`src/rtl/alu_issue_stage_pkg.sv`:
```
// Shared definitions for the ALU issue stage: ALU control codes, ALUOp
// encodings, R-type opcode constants and the registered beat layout.
package alu_issue_stage_pkg;

  localparam int unsigned BEAT_DATA_W = 64;
  localparam int unsigned BEAT_RD_W   = 5;
  localparam int unsigned BEAT_OPC_W  = 11;

  // ALU operation codes driven on alu_control
  localparam logic [3:0] ALU_AND = 4'b0000;
  localparam logic [3:0] ALU_OR  = 4'b0001;
  localparam logic [3:0] ALU_ADD = 4'b0010;
  localparam logic [3:0] ALU_SUB = 4'b0110;

  // ALUOp from main control
  typedef enum logic [1:0] {
    ALUOP_MEM    = 2'b00,  // load/store address add
    ALUOP_BRANCH = 2'b01,  // branch compare subtract
    ALUOP_RTYPE  = 2'b10,  // operation taken from opcode field
    ALUOP_RSVD   = 2'b11
  } alu_op_e;

  // R-type opcode field values (instruction[31:21])
  localparam logic [BEAT_OPC_W-1:0] OPC_ADD = 11'b10001011000;
  localparam logic [BEAT_OPC_W-1:0] OPC_SUB = 11'b11001011000;
  localparam logic [BEAT_OPC_W-1:0] OPC_AND = 11'b10001010000;
  localparam logic [BEAT_OPC_W-1:0] OPC_ORR = 11'b10101010000;

  typedef struct packed {
    logic [BEAT_DATA_W-1:0] data1;
    logic [BEAT_DATA_W-1:0] data2;
    logic [3:0]             ctrl;
    logic [BEAT_RD_W-1:0]   rd;
    logic                   illegal;
  } beat_t;

endpackage

```
`src/rtl/alu_issue_stage_ctrl.sv`:
```
// alu_ctrl_decode: combinational ALUOp + opcode -> 4-bit ALU control.
// Ports:
//   alu_op  in  2      ALUOp from main control
//   opcode  in  OPC_W  R-type opcode field
//   ctrl    out 4      ALU control code
//   illegal out 1      unknown R-type opcode or reserved ALUOp
module alu_ctrl_decode
  import alu_issue_stage_pkg::*;
#(
  parameter int unsigned OPC_W = BEAT_OPC_W
) (
  input  logic [1:0]       alu_op,
  input  logic [OPC_W-1:0] opcode,
  output logic [3:0]       ctrl,
  output logic             illegal
);

  always_comb begin
    ctrl    = ALU_AND;
    illegal = 1'b0;
    case (alu_op_e'(alu_op))
      ALUOP_MEM:    ctrl = ALU_ADD;
      ALUOP_BRANCH: ctrl = ALU_SUB;
      ALUOP_RTYPE: begin
        case (opcode)
          OPC_ADD: ctrl = ALU_ADD;
          OPC_SUB: ctrl = ALU_SUB;
          OPC_AND: ctrl = ALU_AND;
          OPC_ORR: ctrl = ALU_OR;
          default: illegal = 1'b1;
        endcase
      end
      default:      illegal = 1'b1;
    endcase
  end

endmodule

```
`src/rtl/alu_issue_stage.sv`:
```
// alu_issue_stage: ID/EX register stage feeding the 64-bit ALU.
// Registers operand 1, the muxed operand 2, the decoded ALU control and rd.
// Valid/ready on both sides; a one-entry skid buffer lets in_ready be a flop.
// Ports:
//   clk, rst_n        clock, asynchronous active-low reset
//   flush             synchronous discard of main and skid entries
//   in_valid/in_ready upstream handshake (in_ready registered)
//   in_rs1_data, in_rs2_data, in_imm, in_alu_src, in_alu_op, in_opcode, in_rd
//                     decoded beat fields
//   out_valid/out_ready downstream handshake
//   input_data_1, input_data_2, alu_control, out_rd, out_illegal
//                     registered ALU inputs, held stable during a stall
module alu_issue_stage
  import alu_issue_stage_pkg::*;
#(
  parameter int unsigned DATA_W     = BEAT_DATA_W,
  parameter int unsigned REG_ADDR_W = BEAT_RD_W,
  parameter int unsigned OPC_W      = BEAT_OPC_W
) (
  input  logic                  clk,
  input  logic                  rst_n,
  input  logic                  flush,
  input  logic                  in_valid,
  output logic                  in_ready,
  input  logic [DATA_W-1:0]     in_rs1_data,
  input  logic [DATA_W-1:0]     in_rs2_data,
  input  logic [DATA_W-1:0]     in_imm,
  input  logic                  in_alu_src,
  input  logic [1:0]            in_alu_op,
  input  logic [OPC_W-1:0]      in_opcode,
  input  logic [REG_ADDR_W-1:0] in_rd,
  output logic                  out_valid,
  input  logic                  out_ready,
  output logic [DATA_W-1:0]     input_data_1,
  output logic [DATA_W-1:0]     input_data_2,
  output logic [3:0]            alu_control,
  output logic [REG_ADDR_W-1:0] out_rd,
  output logic                  out_illegal
);

  beat_t in_beat;
  beat_t main_q;
  beat_t skid_q;
  logic  main_valid_q;
  logic  skid_valid_q;
  logic  in_ready_q;
  logic  dec_illegal;
  logic  [3:0] dec_ctrl;

  logic accept;
  logic main_open;

  alu_ctrl_decode #(.OPC_W(OPC_W)) u_ctrl_decode (
    .alu_op  (in_alu_op),
    .opcode  (in_opcode),
    .ctrl    (dec_ctrl),
    .illegal (dec_illegal)
  );

  always_comb begin
    in_beat.data1   = in_rs1_data;
    in_beat.data2   = in_alu_src ? in_imm : in_rs2_data;
    in_beat.ctrl    = dec_ctrl;
    in_beat.rd      = in_rd;
    in_beat.illegal = dec_illegal;
  end

  assign accept    = in_valid & in_ready_q;
  // Main register may take a new beat when empty or being consumed this cycle
  assign main_open = ~main_valid_q | out_ready;

  // in_ready is always the complement of skid occupancy, so a full skid
  // blocks acceptance and only main_open can move it out.
  always_ff @(posedge clk or negedge rst_n) begin
    if (!rst_n) begin
      main_q       <= '0;
      skid_q       <= '0;
      main_valid_q <= 1'b0;
      skid_valid_q <= 1'b0;
      in_ready_q   <= 1'b1;
    end else if (flush) begin
      main_valid_q <= 1'b0;
      skid_valid_q <= 1'b0;
      in_ready_q   <= 1'b1;
    end else if (main_open) begin
      if (skid_valid_q) begin
        main_q       <= skid_q;
        main_valid_q <= 1'b1;
        skid_valid_q <= 1'b0;
        in_ready_q   <= 1'b1;
      end else if (accept) begin
        main_q       <= in_beat;
        main_valid_q <= 1'b1;
      end else begin
        main_valid_q <= 1'b0;
      end
    end else if (accept) begin
      skid_q       <= in_beat;
      skid_valid_q <= 1'b1;
      in_ready_q   <= 1'b0;
    end
  end

  assign in_ready     = in_ready_q;
  assign out_valid    = main_valid_q;
  assign input_data_1 = main_q.data1;
  assign input_data_2 = main_q.data2;
  assign alu_control  = main_q.ctrl;
  assign out_rd       = main_q.rd;
  assign out_illegal  = main_q.illegal;

endmodule
```
`config.mk`:
```
export PLATFORM = asap7
export DESIGN_NAME = alu_issue_stage
export DESIGN_NICKNAME = d
export VERILOG_FILES = /design/src/rtl/alu_issue_stage_pkg.sv /design/src/rtl/alu_issue_stage_ctrl.sv /design/src/rtl/alu_issue_stage.sv
export SDC_FILE = /design/constraint.sdc
export NUM_CORES = 1
export LEC_CHECK = 0
export ABC_AREA = 0
export BUFFER_PORTS_ARGS = -buffer_cell BUFx4_ASAP7_75t_R
export CAP_MARGIN = 20
export CORE_MARGIN = 1
export CORE_UTILIZATION = 40
export CORNER = BC
export DETAILED_ROUTE_END_ITERATION = 16
export PLACE_DENSITY = 0.69
export SYNTH_ARGS = -nofsm -noshare
export SYNTH_HDL_FRONTEND = slang
export SYNTH_SLANG_ARGS = --single-unit
```
`constraint.sdc`:
```
# times in ps, capacitances in fF
create_clock -name clk -period 420 [get_ports clk]
set_clock_uncertainty 10 [all_clocks]
set_input_delay 63 -clock clk [delete_from_list [all_inputs] [get_ports clk]]
set_output_delay 63 -clock clk [all_outputs]
set_load 0.5 [all_outputs]
```
==> impl_metrics.toml, run 1 <==
[power_and_ir_drop]
power.density_nw_per_um2 = 11200
ir_drop_mv = 3.49
leakagePower_nw = 135

[yosys]
synth_area_um2 = 219
ys_ff_latch = 277
yosys.area.top_type = "DFFASRHQNx1"
synth.area.top_cells = "DFFASRHQNx1 (48%), AOI21x1 (7.1%), OA211x2 (6.8%), NAND2x1 (5.4%), AO21x1 (5.2%)"
yosys_warnings = 1
async_flop_share_pct = 100
syn_inst = 1534
postSynthAreaPerCell_um2 = 0.142
synth_common_cells = "DFFASRHQNx1 (277), INVx1 (217), NAND2x1 (136)"
synth.most_common_cell = "DFFASRHQNx1"
synth_seq_area_share_pct = 48.1
yosysUniqueCellTypes = 34
synth-main-ff-cell = "DFFASRHQNx1"
yosysTopAreaCellShare_pct = 48.1

[sta]
worst_pin_slew_ps = 280
rsz0062_at_grt = "no"
min_period_ps = 301
whs_ps = -1.41
finalMaxSlewViolations = 0
finalSetupTns_ps = 0
max_freq_mhz = 3330
period_share_pct = 71.6
finalHoldViolations = 1
setup_violations = 0
slew_headroom_pct = 12.4

[finish]
n_antenna_cell = 0
post-route-util_pct = 50.1
drive_above_1_share_pct = 33.6
finalNonFillerCells = 2276
synthToLayoutAreaGrowth_pct = 24.1
final_nets = 2310

[routing]
wl_m2_um = 1910
m3_length_um = 2480
routed_wl_um = 5280
avgViaCountPerCell = 7.28
m4_length_um = 702
via_count = 16565
wl_per_cell_um = 2.32
first_pass_iters = 4
drtIter0Drc = 411
ant_nets = 0
drc = 0

[grt]
grt-ovfl-total = 0
grtUsageTotal_pct = 9.72
grt_pass1_vias = 15262
grt_max_degree = 100
grt_pass1_wl_um = 8210

[clocking]
path_clk_slew_ps = 16
postCtsSetupRepairBufs = 0
clkLatencyLatePin_ps = 67
cts-buffers-inserted = 17
cts_tree = "built"
cts_root_buf = "BUFx8"
clk_path_buf_depth = 3
clock-sinks = 277
htreeDepth = 1

[critical_path]
worstSetupPathType = "register to register"
ff2ff_path_depth = 6
r2r_setup_slack_ps = 119
worstPathRequired_ps = 468
r2r-end = "input_data_1[59]"
path_max_fanout = 92
slowest_delay_ps = 47
arrival_ps = 349
rr_startpoint = "skid_valid_q"
crit_chain = "BUFx3, BUFx6f, NAND2x1, OA21x2, AND3x1, AOI21x1"
crit_path_start_kind = "register"
endpoint_kind = "register"
cpMaxStageDelayCell = "DFFASRHQNx1"

[floorplanning]
core_um2 = 542
rows = 86
io_pins = 356
die_area_um2 = 644
initial_utilization_pct = 40.3
die_height_um = 25.4
fp.dieW_um = 25.4

[job]
max_cap_violations = 0

[placement]
gp_congestion = 0.563
io_buffers = 354
dpl.cell_count = 2246
detailed_place_hpwl_um = 3720

[min_path]
hold_path.class = "primary input to asynchronous set/reset pin"

[run_status]
violations = "negative hold slack"
status = "finished with violations"
## cells in the final DEF (no fill, tap or decap), types with 4 or more instances in the layout
master,netlist,routed
BUFx3,19,24
NOR2x1,73,72
AO21x2,69,70
NAND2x1,136,135
OAI21x1,64,64
TIEHIx1,1,277
OA21x2,74,74
AND4x1,5,4
DFFASRHQNx1,277,277
OA211x2,128,128
BUFx6f,7,14
AOI21x1,133,133
BUFx16f,0,14
AND3x1,73,73
BUFx4,0,353
BUFx8,0,6
OR4x1,5,5
AO21x1,131,130
INVx1,217,216
## sequential cells by signal (all words and copies together) (netlist names)
| signal | count |
|---|---|
| input_data_2 | 64 |
| alu_control | 3 |
| skid_q | 137 |
| skid_valid_q | 1 |
| out_rd | 5 |
| in_ready | 1 |
| out_valid | 1 |
| out_illegal | 1 |
| input_data_1 | 64 |
## worst max-delay path by stage
stage	startpoint	endpoint	cells after the start
floorplan	out_ready	skid_q[6]	6
global placement	out_ready	skid_q[40]	6
detailed placement	out_ready	skid_q[35]	6
CTS	in_ready	input_data_1[52]	5
global route	skid_valid_q	input_data_1[0]	6
finish	skid_valid_q	input_data_1[59]	6
## kinds of logic (layout without fill, tap and decap cells)
family	count (synthesis)	in the layout	share of synthesized area (%)
AOI/OAI and AO/OA	607	607	29.9
buffers and inverters	346	640	9.78
DFF	277	277	48.1
other	2	278	0.0400
and+or+nand+nor	302	302	12.2
## final cells by class
cell class	instances	area (µm²)
Inverter	218	9.56
Clock inverter	7	0.904
Tap cell	172	5.02
Timing Repair Buffer	393	40.4
Clock buffer	22	6.01
Fill cell	2725	270
Multi-Input combinational cell	909	92.2
Tie cell	278	12.2
Sequential cell	277	105
## layer usage
| metal | up-vias | track usage (%) | part of all wire [%] |
|---|---|---|---|
| M1 | 5951 | - | - |
| M2 | 9208 | 23.2 | 36 |
| M3 | 1195 | 18.9 | 47 |
| M4 | 211 | 3.60 | 13 |
| M5 | 0 | 2.11 | 3.5 |
| M6 | 0 | 0 | 0 |
| M7 | - | 0 | 0 |
## report_power, final
| group | switching (mW) | leakage, nW | internal [mW] |
|---|---|---|---|
| Combinational | 0.359 | 94.9 | 0.508 |
| Clock | 0.375 | 6.53 | 0.414 |
| Sequential | 0.180 | 33.2 | 1.21 |
| Total | 0.914 | 135 | 2.14 |
## worst max-delay path: cells and delay by family, from the launching register on
| kind | cells | cell delay [ps] |
|---|---|---|
| simple gates | 2 | 63 |
| buf+inv | 2 | 54 |
| flops | 1 | 47 |
| compound gates | 2 | 28 |
## through the flow
step | power (mW) | setup WS (ps) | instance area [µm²]
floorplan | 1.93 | 226 | 231
global placement | 2.27 | 135 | 264
global route | 3.14 | 123 | 271
CTS | 3.06 | 151 | 271
finish | 3.05 | 119 | 271
detailed placement | 2.28 | 133 | 264
## what timing repair did
action | 4_1_cts | 5_1_grt
endpoints found under the hold margin | 1 | 0
gates resized for setup | 0 | 0
hold buffers | 1 | 0
endpoints found under the setup margin | 0 | 0
Note: power is estimated with default switching activity, not from simulation.
==> inputs of run 2 (changes only) <==
--- a/config.mk
+++ b/config.mk
@@ -12,7 +12,7 @@
 export CORE_UTILIZATION = 40
 export CORNER = BC
 export DETAILED_ROUTE_END_ITERATION = 16
-export PLACE_DENSITY = 0.69
+export PLACE_DENSITY = 0.71
 export SYNTH_ARGS = -nofsm -noshare
 export SYNTH_HDL_FRONTEND = slang
 export SYNTH_SLANG_ARGS = --single-unit
==> constraint.sdc (replaced) <==
# times in ps, capacitances in fF
create_clock -name clk -period 270 [get_ports clk]
set_clock_uncertainty 10 [all_clocks]
set_input_delay 40.5 -clock clk [delete_from_list [all_inputs] [get_ports clk]]
set_output_delay 40.5 -clock clk [all_outputs]
set_load 0.5 [all_outputs]
==> run 2 against run 1 <==
The flow now finishes without violations. Utilization grew 4.0 points. Non-clock buffer count grew 292. Flip-flop and latch count is the same. Clock power grew 50%. Maximum frequency grew 28%. Combinational power grew 65%. Critical endpoint is now skid_q[24].
==> impl_metrics.toml, run 2 (synthesized netlist as in run 1, its figures left out) <==
[sta]
min_period_ps = 235
setup_violations = 0
rsz0062_at_grt = "no"
period_share_pct = 87.2
slew_headroom_pct = 55.9
setup_slack_ps = 34.7
finalHoldViolations = 0
worst_pin_slew_ps = 141
finalSetupTns_ps = 0
finalMaxSlewViolations = 0
max_freq_mhz = 4250

[critical_path]
endpoint_kind = "register"
worstSetupPathType = "register to register"
path_max_fanout = 28
r2r_setup_slack_ps = 35
crit_path_start_kind = "register"
worstPathRequired_ps = 309
arrival_ps = 275

[power_and_ir_drop]
power_frac_comb_pct = 29.9
sequentialPowerShare_pct = 45.4
p_switching_mw = 1.43
p_clk_share_pct = 24.7
power.density_nw_per_um2 = 16300
leakagePower_nw = 150
p_int_mw = 3.35
p_sw_share_pct = 29.9
ir_drop_mv = 5.63

[placement]
io_buffers = 354
gp_congestion = 0.559
dpl.cell_count = 2259
place_ws_ps = 44.1
detailed_place_hpwl_um = 3850

[grt]
grt-ovfl-total = 0
grt_max_degree = 67
grtUsageTotal_pct = 10.4
grt_pass1_vias = 16657
grt_pass1_wl_um = 8790

[run_status]
status = "complete, no violations"

[routing]
first_pass_iters = 4
drtIter0Drc = 464
avgViaCountPerCell = 6.94
m4_length_um = 782
drc = 0
wl_m2_um = 1990
ant_nets = 0
m3_length_um = 2690
routed_wl_um = 5650
via_count = 17812
wl_per_cell_um = 2.20

[floorplanning]
io_pins = 356
fp.dieW_um = 25.4
rows = 86
initial_utilization_pct = 40.3
die_height_um = 25.4
core_um2 = 542
die_area_um2 = 644

[clocking]
clkLatencyLatePin_ps = 69
postCtsHoldBufs = 280
cts_tree = "built"
cts_root_buf = "BUFx8"
clock-sinks = 277
path_clk_slew_ps = 14
cts_resized = 0
cts-buffers-inserted = 16
postCtsSetupRepairBufs = 0
clk_path_buf_depth = 3
htreeDepth = 1

[finish]
final_nets = 2601
drive_above_1_share_pct = 41.7
synthToLayoutAreaGrowth_pct = 34.0
largest_register_ffs = 137
fill_cells = 2646
n_antenna_cell = 0
final_cell_mix = "BUFx4 (353), BUFx2 (282), DFFASRHQNx1 (277), TIEHIx1 (277), INVx1 (216)"
regMostFlops = "skid_q"
mostFrequentLayoutCell = "BUFx4"
finalNonFillerCells = 2567

[job]
max_cap_violations = 0

[min_path]
hold_path.class = "primary input to asynchronous set/reset pin"
## run 2: power groups by stage
stage	Sequential, mW	Clock [mW]	Combinational [mW]
floorplan	2.16	0	0.850
global route	2.19	1.23	1.50
CTS	2.17	1.19	1.43
detailed placement	2.20	0	1.35
finish	2.17	1.18	1.43
global placement	2.19	0	1.34
## run 2: critical path, stage by stage, from the launching register on
cell and delay, ps:
DFFASRHQNx1 51, NOR2x2 22, AND4x2 32, BUFx3 30, OA211x2 40, BUFx2 15, AOI21x1 8
## run 2: path summary, 6_finish.rpt
kind                                 startpoint               end  cells after the start
worst max-delay path                  out_valid        skid_q[24]                      6
worst min-delay path                      rst_n  input_data_2[28]                      3
worst max register to register        out_valid        skid_q[24]                      6
worst min register to register       skid_q[71]        skid_q[71]                      1
max in group asynchronous                 rst_n         skid_q[5]                      4
min in group clk                in_rs2_data[22]        skid_q[32]                      5
## run 2: stage by stage
| stage | area [µm²] | hold WS (ps) | power, mW | utilization [%] |
|---|---|---|---|---|
| after floorplan | 231 | 4.71 | 3.01 | - |
| after global placement | 266 | 27.4 | 3.53 | 49.1 |
| after detailed placement | 266 | 28.2 | 3.55 | 49.1 |
| after CTS | 293 | 0.816 | 4.79 | 54.1 |
| after global routing | 293 | 0.759 | 4.92 | 54.1 |
| final | 293 | 5.02 | 4.77 | 54.1 |
## run 2: per-layer routing
metal / GRT usage (%) / share of wire (%) / vias up
M1: - / - / 6533
M2: 24.6 / 35 / 9781
M3: 20.6 / 48 / 1285
M4: 3.72 / 14 / 213
M5: 2.17 / 3.4 / 0
M6: 0 / 0 / 0
M7: 0 / 0 / -
## run 2: layout make-up
class | instances | area, µm² | share of cell area [%]
Clock buffer | 22 | 5.80 | 1.98
Clock inverter | 6 | 0.525 | 0.179
Inverter | 218 | 9.56 | 3.27
Multi-Input combinational cell | 909 | 92.2 | 31.5
Sequential cell | 277 | 105 | 35.9
Tap cell | 172 | 5.02 | 1.71
Tie cell | 278 | 12.2 | 4.15
Timing Repair Buffer | 685 | 62.5 | 21.4
